`config.mk`:
```
export PLATFORM = ihp-sg13g2
export DESIGN_NAME = lsu_mem_ctrl
export DESIGN_NICKNAME = d
export VERILOG_FILES = /design/src/rtl/lsu_mem_ctrl.sv
export SDC_FILE = /design/constraint.sdc
export NUM_CORES = 1
export LEC_CHECK = 0
export BUFFER_PORTS_ARGS = -buffer_cell sg13g2_buf_1
export CAP_MARGIN = 30
export CELL_PAD_IN_SITES_DETAIL_PLACEMENT = 0
export CELL_PAD_IN_SITES_GLOBAL_PLACEMENT = 1
export CORE_ASPECT_RATIO = 0.7
export CORE_UTILIZATION = 45
export CTS_BUF_LIST = sg13g2_buf_4
export CTS_CLUSTER_DIAMETER = 80
export DETAILED_ROUTE_END_ITERATION = 7
export PLACE_DENSITY_LB_ADDON = 0.1
export SETUP_SLACK_MARGIN = 0.5
export SYNTH_ARGS = -nofsm -noshare
export SYNTH_HDL_FRONTEND = slang
export SYNTH_SLANG_ARGS = --single-unit
```
`constraint.sdc`:
```
create_clock -name clk -period 3.2 [get_ports clk]
set_clock_uncertainty 0.1 [all_clocks]
set_input_delay 0.8 -clock clk [delete_from_list [all_inputs] [get_ports clk]]
set_output_delay 0.8 -clock clk [all_outputs]
set_load 0.02 [all_outputs]
```
`src/rtl/lsu_mem_ctrl.sv`:
```
// lsu_mem_ctrl: load/store access controller.
// Runs one req/ack data-memory transaction per pipeline access. It stalls the
// front end while the access is in flight. Extended load data is returned
// with a one-cycle valid pulse.
// Optional feature macro: LSU_MISALIGN_TRAP_EN. When it is defined, misaligned
// halfword/word accesses are trapped and the misalign output pulses. When it is
// undefined, the offending low address bits are ignored.
module lsu_mem_ctrl #(
    parameter int ACK_TIMEOUT = 255
) (
    input  logic        clk,
    input  logic        rst_n,
    input  logic        mreq,
    input  logic        mem_write,
    input  logic [2:0]  funct3,
    input  logic [31:0] addr,
    input  logic [31:0] wdata,
    output logic        stall,
    output logic        ld_valid,
    output logic [31:0] ld_data,
    output logic        bus_err,
    output logic        bus_req,
    output logic        bus_we,
    output logic [31:0] bus_addr,
    output logic [31:0] bus_wdata,
    output logic [3:0]  bus_be,
    input  logic        bus_ack,
    input  logic [31:0] bus_rdata
`ifdef LSU_MISALIGN_TRAP_EN
    ,
    output logic        misalign
`endif
);

    // The counter holds the number of REQ cycles already spent without an ack.
    // Aborting when it reaches ACK_TIMEOUT-1 gives exactly ACK_TIMEOUT REQ cycles.
    localparam logic [7:0] TIMEOUT_LAST = 8'(ACK_TIMEOUT - 1);

    typedef enum logic [1:0] {
        ST_IDLE = 2'd0,
        ST_REQ  = 2'd1,
        ST_DONE = 2'd2
    } state_t;

    state_t      state_reg;
    logic        we_reg;
    logic [2:0]  f3_reg;
    logic [1:0]  addr_lo_reg;
    logic [7:0]  cnt_reg;
    logic        ld_valid_reg;
    logic [31:0] ld_data_reg;
    logic        bus_err_reg;
    logic        bus_req_reg;
    logic        bus_we_reg;
    logic [31:0] bus_addr_reg;
    logic [31:0] bus_wdata_reg;
    logic [3:0]  bus_be_reg;

    // Access size decode for the request being accepted in IDLE.
    // Any funct3 whose low bits are not 00/01 is treated as a word access.
    logic        acc_byte;
    logic        acc_half;
    logic [31:0] wdata_next;
    logic [3:0]  be_next;
    logic        trap_hit;

    assign acc_byte = (funct3[1:0] == 2'b00);
    assign acc_half = (funct3[1:0] == 2'b01);

    // Per-lane store data replication and byte enables.
    // Halfword lanes key off addr[1] only, so a halfword at offset 3 acts as
    // offset 2, and a word ignores both low address bits.
    genvar gi;
    generate
        for (gi = 0; gi < 4; gi++) begin : g_lane
            assign wdata_next[8*gi +: 8] = acc_byte ? wdata[7:0] :
                                           acc_half ? wdata[8*(gi%2) +: 8] :
                                                      wdata[8*gi +: 8];
            assign be_next[gi] = acc_byte ? (addr[1:0] == 2'(gi)) :
                                 acc_half ? (addr[1] == 1'(gi/2)) :
                                            1'b1;
        end
    endgenerate

`ifdef LSU_MISALIGN_TRAP_EN
    logic misalign_reg;

    // A misaligned halfword or word never reaches the bus.
    assign trap_hit = (acc_half & addr[0]) |
                      (~acc_byte & ~acc_half & (addr[1:0] != 2'b00));
    assign misalign = misalign_reg;
`else
    assign trap_hit = 1'b0;
`endif

    // Load lane selection and extension, using the offset and funct3 latched at accept.
    logic [7:0]  ld_byte;
    logic [15:0] ld_half;
    logic [31:0] ld_ext;

    always_comb begin
        ld_byte = bus_rdata[{addr_lo_reg, 3'b000} +: 8];
        ld_half = bus_rdata[{addr_lo_reg[1], 4'b0000} +: 16];
        case (f3_reg)
            3'b000:  ld_ext = {{24{ld_byte[7]}}, ld_byte};
            3'b100:  ld_ext = {24'h000000, ld_byte};
            3'b001:  ld_ext = {{16{ld_half[15]}}, ld_half};
            3'b101:  ld_ext = {16'h0000, ld_half};
            default: ld_ext = bus_rdata;
        endcase
    end

    // Stall covers the accepting IDLE cycle and every REQ cycle. It drops in DONE,
    // so the pipeline advances at the end of DONE. Reset forces it low.
    assign stall = rst_n & (((state_reg == ST_IDLE) & mreq) | (state_reg == ST_REQ));

    assign ld_valid  = ld_valid_reg;
    assign ld_data   = ld_data_reg;
    assign bus_err   = bus_err_reg;
    assign bus_req   = bus_req_reg;
    assign bus_we    = bus_we_reg;
    assign bus_addr  = bus_addr_reg;
    assign bus_wdata = bus_wdata_reg;
    assign bus_be    = bus_be_reg;

    // Access FSM: it accepts in IDLE and holds the bus in REQ until ack or
    // timeout. It reports the result in DONE.
    always_ff @(posedge clk or negedge rst_n) begin
        if (!rst_n) begin
            state_reg     <= ST_IDLE;
            we_reg        <= 1'b0;
            f3_reg        <= 3'b000;
            addr_lo_reg   <= 2'b00;
            cnt_reg       <= 8'd0;
            ld_valid_reg  <= 1'b0;
            ld_data_reg   <= 32'h0;
            bus_err_reg   <= 1'b0;
            bus_req_reg   <= 1'b0;
            bus_we_reg    <= 1'b0;
            bus_addr_reg  <= 32'h0;
            bus_wdata_reg <= 32'h0;
            bus_be_reg    <= 4'b0000;
`ifdef LSU_MISALIGN_TRAP_EN
            misalign_reg  <= 1'b0;
`endif
        end else begin
            ld_valid_reg <= 1'b0;
            bus_err_reg  <= 1'b0;
`ifdef LSU_MISALIGN_TRAP_EN
            misalign_reg <= 1'b0;
`endif
            case (state_reg)
                ST_IDLE: begin
                    if (mreq && trap_hit) begin
                        state_reg    <= ST_DONE;
`ifdef LSU_MISALIGN_TRAP_EN
                        misalign_reg <= 1'b1;
`endif
                    end else if (mreq) begin
                        we_reg        <= mem_write;
                        f3_reg        <= funct3;
                        addr_lo_reg   <= addr[1:0];
                        cnt_reg       <= 8'd0;
                        bus_req_reg   <= 1'b1;
                        bus_we_reg    <= mem_write;
                        bus_addr_reg  <= {addr[31:2], 2'b00};
                        bus_wdata_reg <= wdata_next;
                        bus_be_reg    <= be_next;
                        state_reg     <= ST_REQ;
                    end
                end
                ST_REQ: begin
                    // Ack takes priority over a timeout expiring in the same cycle.
                    if (bus_ack) begin
                        bus_req_reg <= 1'b0;
                        bus_we_reg  <= 1'b0;
                        if (!we_reg) begin
                            ld_data_reg  <= ld_ext;
                            ld_valid_reg <= 1'b1;
                        end
                        state_reg <= ST_DONE;
                    end else if (cnt_reg == TIMEOUT_LAST) begin
                        bus_req_reg <= 1'b0;
                        bus_we_reg  <= 1'b0;
                        bus_err_reg <= 1'b1;
                        state_reg   <= ST_DONE;
                    end else begin
                        cnt_reg <= cnt_reg + 8'd1;
                    end
                end
                ST_DONE: begin
                    state_reg <= ST_IDLE;
                end
                default: begin
                    state_reg <= ST_IDLE;
                end
            endcase
        end
    end

endmodule

```
Word-level counts from Yosys, hierarchy flattened
Index checks and enable logic that the tools add are counted.
{"block": "op_classes", "n_addsub": 1, "eq_ne": 13, "shift": 2, "mux": 32, "bitwise_logic": 5, "n_reduce_logical": 10}
{"cell": "32-bit one-hot mux with 4 select lines", "count": 1}
{"cell": "8-bit two-way mux", "count": 8}
{"cell": "32-bit by 6-bit indexed part select with 16-bit output", "count": 1}
{"cell": "32-bit by 6-bit indexed part select with 8-bit output", "count": 1}
{"cell": "1-bit two-way mux", "count": 16}
{"cell": "8-bit one-hot mux with 2 select lines", "count": 1}
{"cell": "8-bit by 1-bit adder with 8-bit output (second input constant)", "count": 1}
{"cell": "8-bit == test (second input constant)", "count": 1}
{"cell": "2-bit by 1-bit == test with 1-bit output (second input constant)", "count": 3}
{"cell": "3-bit == test (second input constant)", "count": 2}
{"cell": "2-bit zero test", "count": 3}
{"cell": "2-bit two-way mux", "count": 3}
{"cell": "2-bit != test (second input constant)", "count": 3}
{"cell": "3-bit AND reduction", "count": 2}
{"cell": "2-bit == test (second input constant)", "count": 2}
{"cell": "1-bit one-hot mux with 2 select lines", "count": 2}
{"cell": "2-bit one-hot mux with 2 select lines", "count": 1}
{"cell": "2-bit AND reduction", "count": 2}
{"cell": "4-bit AND reduction", "count": 1}
{"cell": "3-bit by 1-bit == test with 1-bit output (second input constant)", "count": 1}
{"cell": "3-bit zero test", "count": 1}
{"cell": "3-bit by 2-bit != test with 1-bit output (second input constant)", "count": 1}
{"cell": "1-bit bitwise AND", "count": 2}
{"cell": "1-bit inverter", "count": 2}
{"cell": "other kinds (2)", "count": 2}
{"block": "totals", "register_bits": 118, "in_bits": 104, "output_inout_bits": 105}

Longest topological paths before layout
Gate-level depths: netlist of run 1.
{"block": "logic_depth", "depth_word": 4, "depth_mapped": 8, "depth_no_buf": 5}

Worst setup path after synthesis of run 1
OpenSTA, ideal clock, no wires.
{"block": "synth_path", "path_kind": "input -> output", "startpoint": "in mreq", "endpoint": "out stall", "arrival_time_ps": 1082, "path_slack_ps": 1218, "stages": 2, "cell_sequence": "nor2_1 > nor3_1"}
{"block": "synth_between", "elab_chain_len": 3}
{"element": "start: declaration", "line_no": "13", "text": "input logic mreq,"}
{"element": "1-bit bitwise AND", "line_no": "115", "text": "assign stall = rst_n & (((state_reg == ST_IDLE) & mreq) | (state_reg == ST_REQ));"}
{"element": "1-bit OR", "line_no": "115"}
{"element": "1-bit bitwise AND", "line_no": "115"}
{"element": "end: declaration", "line_no": "18", "text": "output logic stall,"}
No other way between the ends.

Worst setup path in the final report of run 1
{"block": "layout_path", "startpoint": "in rst_n", "endpoint": "out stall"}
{"block": "layout_between", "elab_chain_len": 1}
{"element": "start: declaration", "line_no": "12", "text": "input logic rst_n,"}
{"element": "1-bit bitwise AND", "line_no": "115"}
No other way between the ends.

==> results of run 1 <==
worst max path at each step:
stage / from / endpoint / slack (ps) / cells after the start
after floorplan: mreq / stall / 1220 / 2
after global placement: bus_ack / ld_data[1]$_DFFE_PN0P_ / 950 / 10
after detailed placement: bus_ack / ld_data[0]$_DFFE_PN0P_ / 860 / 10
after CTS: rst_n / stall / 1020 / 4
after global routing: rst_n / stall / 990 / 4
final: rst_n / stall / 1070 / 4
synthesized netlist by cell type:
| master | count |
|---|---|
| nand3_1 | 2 |
| dfrbpq_1 | 118 |
| nor2b_2 | 2 |
| nand2_1 | 59 |
| a22oi_1 | 12 |
| buf_16 | 1 |
| nor3_1 | 3 |
| inv_1 | 18 |
| a21o_1 | 15 |
| mux2_2 | 2 |
| and2_1 | 16 |
| buf_1 | 15 |
| nand2b_1 | 6 |
| tielo | 1 |
| buf_2 | 19 |
| nand4_1 | 17 |
| xnor2_1 | 1 |
| o21ai_1 | 58 |
| nand3b_1 | 1 |
| mux2_1 | 60 |
| a21oi_2 | 11 |
| nor2_1 | 9 |
| a221oi_1 | 18 |
| and4_1 | 3 |
| or2_1 | 1 |
| or3_1 | 1 |
| a21oi_1 | 33 |
| buf_4 | 7 |
| nor4_2 | 1 |
| nor2_2 | 1 |
| inv_2 | 1 |
| buf_8 | 6 |
| nor4_1 | 2 |
| nor2b_1 | 27 |
| and3_1 | 7 |
critical path: stages:
cell    delay [ps]
buf_1           80
inv_1          100
nor3_1         110
buf_1          150
layer usage:
metal   GRT usage (%)  wire [um]
Metal2           22.5      13100
Metal3           16.9      12400
Metal4              0        214
Metal5              0          0
where the power goes:
group	switching [mW]	internal (mW)	total, mW
clock	0.419	0.566	0.985
combinational	1.14	0.720	1.86
sequential	0.273	2.92	3.19
total	1.83	4.21	6.04
cell type report:
type,instances,area share (%)
sequential,118,45.2
multi-input combinational,368,32.3
timing repair buffer,274,15.6
clock buffer,49,5.57
inverter,19,0.823
clock inverter,10,0.426
tie,2,0.114
kinds of logic after synthesis:
kind of cell / Yosys count
compound gates: 147
xor+xnor: 1
buf+inv: 67
flops: 118
mux: 62
other cells: 1
simple gates: 158
==> impl_results.md, run 1 <==
* Status: finished, violations left
* Failing checks: max-fanout violations
* Wire per inst at 30.6 um
* Vias in the first global route at 5542
* Postcts setup bufs at 0
* Setup TNS at 0 ps
* Number of CTS-inserted buffers at 49
* N_diodes at 0
* Fmax at 469 MHz
* Commonest non-fill, non-tap cell in the layout: buf_1
* Final Hold Vio Count at 0
* Yosys top cell area share at 54.6%
* Reg area at 0.00578 sq mm
* Post-synthesis xor/xnor area fraction at 0.137%
* Crit Path Max Fanout at 3
* Skew-Pair Late Insertion Delay at 380 ps
* Fin. max-slew vios at 0
* Root Driver: buf_4
* DRC viols at 0
* Slew HR at 82.5%
* Initial Utilization at 46.4%
* Top area cells in the synthesized netlist: dfrbpq_1 55%, mux2_1 10%, o21ai_1 5.0%
* Core Area at 0.0228 sq mm
* Clock Sinks at 118
* Overflow after GRT at 0
* HPWL Detailed at 20800 um
* Fill count at 1248
* Crit path DAT at 1230 ps
* Placed Area at 0.0120 sq mm
* Hold depth at 2
* Largest net degree at the start of global routing at 17
* Internal reg-to-reg setup slack at 1520 ps
* Share of layout cells above drive strength 1 at 7.98%
* Layout Cells excl Fill at 840
* Number of max-cap violations at 0
* Avg Synthesized Cell Area at 19.1 sq um
* Hold buffer count at CTS at 0
* CTS resizes at 0
* Antenna violations before repair at 0
* CP endpoint kind: primary output
* Reg-to-reg endpoint: ld_data[0]$_DFFE_PN0P_
* WHS at 185 ps
* Simple-gate portion of the synthesized area at 13.4%
* Max-fanout violation count at 1
* H-tree depth at 5
* Worst Setup Start Kind: input pin
* Detailed Route WL at 25700 um
* Finished Cell Area at 0.0128 sq mm
* Top Ports at 209
* Layout Utilization at 56.0%
* Nets@finish at 936
* WS Path Type: in -> out
* Die width at 218 um
* Reg-to-Reg Start: state_reg[0]$_DFFE_PN0P_
* Clock buffer depth at 3
* Cells after Synth at 554
* Final setup margin at 1070 ps
* #FFs+latches synth at 118
* Row cnt at 33
* Die area at 0.0357 sq mm
* Hold Path Class: reg -> reg
* Register area share after synthesis at 54.6%
* GRT Util Overall at 9.70%
* Yosys cell types at 35
* Worst EP required at 2300 ps
* Crit path time final at 2130 ps
* Multi-input logic area at 0.00413 sq mm
* Design Power at 6.04 mW
* Leakage at 696 nW
* Area leader, netlist: dfrbpq_1
* Cell Area, Synth at 0.0106 sq mm
* # Taps at 0
* Drt first pass iters at 5
* First-pass GRT wire length at 39200 um
* P&R area growth vs syn at 20.7%
* Commonest cells after routing, fill and taps aside: 274 x buf_1, 118 x dfrbpq_1, 60 x mux2_1
* CTS tree: built
* Port bufs at 206
* Post-synthesis mux area share at 10.7%
* Vias at 4952
* Vias/cell at 5.90
* Placed cells at 781
* Hold worst-path end: bus_wdata[14]$_DFFE_PN0P_
* Initial DRC Count at 231
* Synth warn at 1
* Fin crit share at 66.7%
* Pre-CTS setup slack at 862 ps
* RSZ-0062 raised after global routing: no
* Slew of the pin with the lowest slew margin at 439 ps
* Routed Antenna Nets at 0
* Final Setup Violations at 0
* HP Start: bus_wdata[14]$_DFFE_PN0P_
* Main combinational cell family by area after synthesis: compound AO/OA/AOI/OAI gates
* P per Cell Area at 473 mW/mm^2
* Placer congestion estimate at 0.577
* Clock Pin Slew Worst Setup and Hold Paths at 40 ps
* Max IR drop VDD at 6.90 mV
* Complex-gate fraction of the synthesized area at 14.8%
* Die height at 163 um
* Worst reg2reg path depth at 9
(Power assumes the default switching activity.)
==> run 2, diff against run 1 <==
Settings changed: ABC_AREA set to 1, CORE_UTILIZATION 45 to 41.
Clock period 3.2 ns to 2 ns, I/O delays scaled along.
==> impl_results.md, run 2 <==
* Status: finished, violations left (unchanged)
* Failing checks: max-fanout violations (unchanged)
* Clk network pwr share at 16.1% (was 16.3%)
* Clock Pin Slew Worst Setup and Hold Paths at 40 ps (about the same)
* Reg area at 0.00578 sq mm (about the same)
* Max-fanout violation count at 1 (unchanged)
* P per Cell Area at 767 mW/mm^2 (was 473 mW/mm^2)
* Design Power at 9.91 mW (was 6.04 mW)
* Fill count at 1457 (was 1248)
* Most common cell in the netlist: dfrbpq_1 (unchanged)
* Fin crit share at 75.6%
* CTS tree: built (unchanged)
* Die width at 226 um (was 218 um)
* Final Hold Vio Count at 0 (unchanged)
* DRC viols at 0 (unchanged)
* GR Layer Usage Metal3 at 16.5% (was 16.9%)
* Most used routing layer: Metal2 (unchanged)
* Max IR drop VDD at 7.55 mV (was 6.90 mV)
* Share of layout cells above drive strength 1 at 12.6% (was 7.98%)
* Routed Antenna Nets at 0 (unchanged)
* Antenna violations before repair at 0 (unchanged)
* Crit Path Max Fanout at 2 (was 3)
* RSZ-0062 raised after global routing: yes (was no)
* Worst EP required at 1400 ps (was 2300 ps)
* Critical-path top delay cell: dfrbpq_2 (was buf_1)
* Avg Synthesized Cell Area at 17.1 sq um (was 19.1 sq um)
* Commonest non-fill, non-tap cell in the layout: buf_1 (unchanged)
* GR Layer Usage Metal2 at 20.8% (was 22.5%)
* Vias at 5099 (was 4952)
* Port bufs at 206 (unchanged)
* CP top delay family: simple AND/OR/NAND/NOR gates (was buffers and inverters)
* Multi-input logic area at 0.00378 sq mm (was 0.00413 sq mm)
* H-tree depth at 5 (unchanged)
* Logic pwr share at 32.5% (was 30.8%)
* First-pass GRT wire length at 39900 um (was 39200 um)
* Slew of the pin with the lowest slew margin at 429 ps (was 439 ps)
* Hold Path Class: in -> reg (was reg -> reg)
* HPWL Detailed at 21200 um (was 20800 um)
* Final Setup Violations at 0 (unchanged)
* Internal Power at 6.88 mW (was 4.21 mW)
* Detailed Route WL at 26200 um (was 25700 um)
* Commonest cells after routing, fill and taps aside: 259 x buf_1, 116 x dfrbpq_1, 86 x inv_1 (was 274 x buf_1, 118 x dfrbpq_1, 60 x mux2_1)
* Worst Setup Start Kind: register (was input pin)
* Top Ports at 209 (unchanged)
* Crit path time final at 1510 ps
* Fmax at 661 MHz
* Overflow after GRT at 0 (unchanged)
* P&R area growth vs syn at 23.7% (was 20.7%)
* Hold buffer count at CTS at 0 (unchanged)
* Sequential Power Share at 51.5% (was 52.9%)
* Yosys cell types at 25 (was 35)
* Synth warn at 1 (unchanged)
* Cell Area, Synth at 0.0104 sq mm (was 0.0106 sq mm)
* Fin. max-slew vios at 0 (unchanged)
* Crit path top cell by count: nand2_2 (was buf_1)
* WS Path Type: reg -> out (was in -> out)
* Crit-path cells: nor2_2 -> nand2_2 -> nand2_2 -> and2_2 -> buf_8 (was buf_1 -> inv_1 -> nor3_1 -> buf_1)
* Yosys top cell area share at 55.4% (was 54.6%)
* # Taps at 0 (unchanged)
* Drt first pass iters at 4 (was 5)
* Number of CTS-inserted buffers at 49 (unchanged)
* Internal reg-to-reg setup slack at 590 ps (was 1520 ps)
* Slew HR at 82.9% (was 82.5%)
* Die height at 168 um (was 163 um)
* Skew-Pair Late Insertion Delay at 380 ps (about the same)
* Initial Utilization at 42.7% (was 46.4%)
* Leakage at 774 nW (was 696 nW)
* N_diodes at 0 (unchanged)
* Metal4 Usage GRT at 0% (unchanged)
* Register area share after synthesis at 55.4% (was 54.6%)
* Die area at 0.0380 sq mm (was 0.0357 sq mm)
* Max incr delay on CP at 190 ps (was 150 ps)
* Core Area at 0.0244 sq mm (was 0.0228 sq mm)
* CP endpoint kind: primary output (unchanged)
* Nets@finish at 1014 (was 936)
* Bufs and invs on worst path at 1 (was 3)
* Area leader, netlist: dfrbpq_1 (unchanged)
* Commonest register cell after synthesis: dfrbpq_1 (unchanged)
* Number of max-cap violations at 0 (unchanged)
* Crit path DAT at 910 ps (was 1230 ps)
* Initial DRC Count at 215 (was 231)
* GRT Util Overall at 9.23% (was 9.70%)
* Vias/cell at 5.55 (was 5.90)
* Row cnt at 34 (was 33)
* Clock buffer depth at 3 (unchanged)
* Commonest cells post-synth: 118 x dfrbpq_1, 82 x nand2_1, 76 x inv_1 (was 118 x dfrbpq_1, 60 x mux2_1, 59 x nand2_1)
* Root Driver: buf_4 (unchanged)
* Net Sw Power at 3.03 mW (was 1.83 mW)
* Placer congestion estimate at 0.592 (was 0.577)
* Top area cells in the synthesized netlist: dfrbpq_1 55%, nand2_1 5.7%, mux2_1 5.4% (was dfrbpq_1 55%, mux2_1 10%, o21ai_1 5.0%)
* Net Sw Frac at 30.6% (was 30.3%)
* Layout Utilization at 52.9% (was 56.0%)
* Setup TNS at 0 ps (unchanged)
* Cells after Synth at 611 (was 554)
* Largest net degree at the start of global routing at 17 (unchanged)
* #FFs+latches synth at 118 (unchanged)
* Wire per inst at 28.6 um (was 30.6 um)
* Clock Sinks at 118 (unchanged)
* Vias in the first global route at 5612 (was 5542)
run 2: changes by cell type in the layout (fill, tap and decap cells not counted), sizes merged, moves of 18 or more:
cell    change
a22oi      +19
inv        +60
nor3       +27
nand2b     +21
nand2      +24
mux2       -31
nor2       +29
a221oi     -18
run 2: cell type report:
class	instances	share of cell area, %
sequential	118	44.8
tie	2	0.112
multi-input combinational	379	29.3
clock buffer	49	5.51
timing repair buffer	281	16.5
inverter	79	3.43
clock inverter	10	0.422
run 2: power groups by stage:
| stage | Combinational (mW) | Sequential, mW | Clock, mW |
|---|---|---|---|
| floorplan | 1.65 | 5.58 | 0 |
| global placement | 3.13 | 5.11 | 0 |
| detailed placement | 3.18 | 5.12 | 0 |
| CTS | 3.22 | 5.11 | 1.61 |
| global route | 3.54 | 5.20 | 1.74 |
| finish | 3.21 | 5.10 | 1.59 |
run 2: worst paths after layout:
check / start / to / cells past startpoint
max: state_reg[0]$_DFFE_PN0P_ / stall / 5
min: bus_rdata[3] / ld_data[3]$_DFFE_PN0P_ / 3
max reg2reg: state_reg[1]$_DFFE_PN0P_ / ld_data[24]$_DFFE_PN0P_ / 10
min reg2reg: bus_wdata[7]$_DFFE_PN0P_ / bus_wdata[7]$_DFFE_PN0P_ / 2
max in group asynchronous: rst_n / ld_data[6]$_DFFE_PN0P_ / 4
min in group asynchronous: rst_n / bus_wdata[19]$_DFFE_PN0P_ / 3
run 2: routing by layer:
metal   share of wire (%)  wire length, um  vias up
Metal5                  0                0        -
Metal4               0.48              127        0
Metal3                 50            13000       36
Metal2                 50            13100     2365
Metal1                  -                -     2698
run 2: cells by family after synthesis:
family | Yosys count | synth area share (%)
other | 1 | 0.0695
buffers and inverters | 113 | 8.50
muxes | 31 | 5.39
and+or+nand+nor | 224 | 19.3
AOI/OAI and AO/OA | 124 | 11.3
DFF | 118 | 55.4
run 2: through the flow:
stage | instance area (sq um) | hold WS [ps] | setup WS (ps) | instances
after CTS | 12800 | 173 | 449 | 916
final | 12900 | 184 | 488 | 918
after floorplan | 10400 | 170 | 567 | 612
after detailed placement | 12000 | 181 | 228 | 853
after global placement | 12000 | 181 | 251 | 853
after global routing | 12900 | 152 | 408 | 918
run 2: repair_timing:
item,4_1_cts,5_1_grt
setup endpoints to repair,1,45
pin swaps,2,2
setup buffers,4,2
endpoints found under the hold margin,0,0
gates cloned,0,0
resized for setup,6,19
run 2: tightest hold or removal path, stage by stage:
cell,delay [ps]
buf_1,50
nand2_1,40
a21oi_1,50
==> run 3, diff against run 2 <==
Clock period 2 ns to 1.4 ns, I/O delays scaled along.
==> impl_results.md, run 3 (synthesis gave the netlist of run 2 again) <==
* Status: finished, violations left (unchanged)
* Design Power at 19.8 mW (was 9.91 mW)
* First-pass GRT wire length at 44000 um (was 39900 um)
* Crit. Startpoint: state_reg[1]$_DFFE_PN0P_ (was state_reg[0]$_DFFE_PN0P_)
* N_diodes at 0 (unchanged)
* Crit path time final at 1380 ps
* Top Ports at 209 (unchanged)
* Slew HR at 90.1% (was 82.9%)
* Number of CTS-inserted buffers at 49 (unchanged)
* Placed Area at 0.0127 sq mm (was 0.0120 sq mm)
* Share of layout cells above drive strength 1 at 45.6% (was 12.6%)
* Clock Pin Slew Worst Setup and Hold Paths at 40 ps (about the same)
* Initial DRC Count at 255 (was 215)
* CTS tree: built (unchanged)
* Vias in the first global route at 6108 (was 5612)
* Fmax at 724 MHz
* Placer congestion estimate at 0.583 (was 0.592)
* Failing checks: max-fanout violations (unchanged)
* Clock Sinks at 118 (unchanged)
* Clock buffer depth at 3 (unchanged)
* Vias/cell at 5.44 (was 5.55)
* Detailed Route WL at 29900 um (was 26200 um)
* Slew of the pin with the lowest slew margin at 248 ps (was 429 ps)
* Final Hold Vio Count at 0 (unchanged)
* Finished Cell Area at 0.0180 sq mm (was 0.0129 sq mm)
* Worst EP required at 1560 ps (was 1400 ps)
* WS Path Type: reg -> reg (was reg -> out)
* Max-fanout violation count at 1 (unchanged)
* Die width at 226 um (unchanged)
* Leakage at 619 nW (was 774 nW)
* Hold buffer count at CTS at 0 (unchanged)
* Skew-Pair Late Insertion Delay at 380 ps (about the same)
* Crit Path Max Fanout at 2 (unchanged)
* Fin crit share at 98.6%
* Fin. max-slew vios at 0 (unchanged)
* WHS at 44.1 ps (was 184 ps)
* Hold Path Class: in -> reg (unchanged)
* Reg-to-Reg Start: state_reg[1]$_DFFE_PN0P_ (unchanged)
* Commonest non-fill, non-tap cell in the layout: buf_1 (unchanged)
* Root Driver: buf_4 (unchanged)
* P&R area growth vs syn at 72.0% (was 23.7%)
* Row cnt at 34 (unchanged)
* Overflow after GRT at 0 (unchanged)
* Final Setup Violations at 0 (unchanged)
* Routed Antenna Nets at 0 (unchanged)
* # Taps at 0 (unchanged)
* Max IR drop VDD at 17.9 mV (was 7.55 mV)
* P per Cell Area at 1110 mW/mm^2 (was 767 mW/mm^2)
* Nets@finish at 1125 (was 1014)
* Port bufs at 206 (unchanged)
* HPWL Detailed at 21000 um (was 21200 um)
* Layout Utilization at 73.5% (was 52.9%)
* Initial Utilization at 42.7% (unchanged)
* Die height at 168 um (unchanged)
* Die area at 0.0380 sq mm (unchanged)
* Crit path DAT at 1540 ps (was 910 ps)
* Core Area at 0.0244 sq mm (unchanged)
* Antenna violations before repair at 0 (unchanged)
* CP endpoint kind: register (was primary output)
* Commonest cells after routing, fill and taps aside: 201 x buf_1, 123 x buf_8, 104 x dfrbpq_2 (was 259 x buf_1, 116 x dfrbpq_1, 86 x inv_1)
* H-tree depth at 5 (unchanged)
* Reg-to-reg endpoint: cnt_reg[5]$_DFFE_PN0P_ (was ld_data[24]$_DFFE_PN0P_)
* RSZ-0062 raised after global routing: yes (unchanged)
* DRC viols at 0 (unchanged)
* Worst Setup Start Kind: register (unchanged)
* Internal reg-to-reg setup slack at 20 ps (was 590 ps)
* Wire per inst at 29.0 um (was 28.6 um)
* Vias at 5608 (was 5099)
* Worst reg2reg path depth at 13 (was 10)
* Crit path to: cnt_reg[5]$_DFFE_PN0P_ (was stall)
* Fill count at 1027 (was 1457)
* GRT Util Overall at 10.2% (was 9.23%)
* Number of max-cap violations at 0 (unchanged)
* Largest net degree at the start of global routing at 17 (unchanged)
* Drt first pass iters at 4 (unchanged)
run 3: worst min path at each step:
| stage | startpoint | end | slack, ps | cells after the start |
|---|---|---|---|---|
| after global placement | bus_we$_DFFE_PN0P_ | bus_we$_DFFE_PN0P_ | 180 | 2 |
| after floorplan | cnt_reg[6]$_DFFE_PN0P_ | cnt_reg[6]$_DFFE_PN0P_ | 170 | 2 |
| after global routing | addr[20] | bus_addr[20]$_DFFE_PN0P_ | 9 | 2 |
| after CTS | bus_rdata[6] | ld_data[6]$_DFFE_PN0P_ | 30 | 3 |
| after detailed placement | bus_wdata[3]$_DFFE_PN0P_ | bus_wdata[3]$_DFFE_PN0P_ | 180 | 2 |
| final | bus_rdata[6] | ld_data[6]$_DFFE_PN0P_ | 40 | 3 |
run 3: stage by stage:
stage	setup TNS [ps]	worst slack, ps	cells
floorplan	0	202	612
global placement	0	54.2	863
detailed placement	0	14.3	863
CTS	0	27.8	995
global route	-596	-90.4	1030
finish	0	19.6	1030
run 3: where the power goes:
group | switching, mW | internal [mW]
Clock | 0.983 | 1.30
Combinational | 3.63 | 6.05
Sequential | 0.901 | 6.98
run 3: what timing repair did:
item	in CTS	in global routing
pin swaps	26	28
resized for setup	396	93
setup endpoints to repair	221	221
setup buffers	72	35
run 3: per-layer routing:
layer | routed length (um) | global-route usage [%] | part of all wire, % | up-vias
Metal5 | 6 | 0 | 0.020 | -
Metal4 | 512 | 0.0583 | 1.7 | 2
Metal3 | 13100 | 16.6 | 44 | 105
Metal2 | 16300 | 24.9 | 54 | 2575
Metal1 | - | - | - | 2926
run 3: layout make-up:
class / instances / area, sq um / share of cell area (%)
Clock buffer: 49 / 711 / 3.96
Sequential cell: 118 / 5970 / 33.3
Clock inverter: 11 / 59.9 / 0.334
Multi-Input combinational cell: 379 / 4120 / 23.0
Timing Repair Buffer: 392 / 6510 / 36.3
Tie cell: 2 / 14.5 / 0.0809
Inverter: 79 / 568 / 3.16
run 3: worst max-delay path, cell delays in order, from the launching register on:
cell      delay, ps
dfrbpq_2        190
nor2_2           60
nand2_2          60
buf_1            70
buf_1            60
buf_1            60
buf_2            70
buf_8            80
buf_8            70
o21ai_1          70
buf_2           140
nand3_1         120
nand2_1          80
nor2_2           40
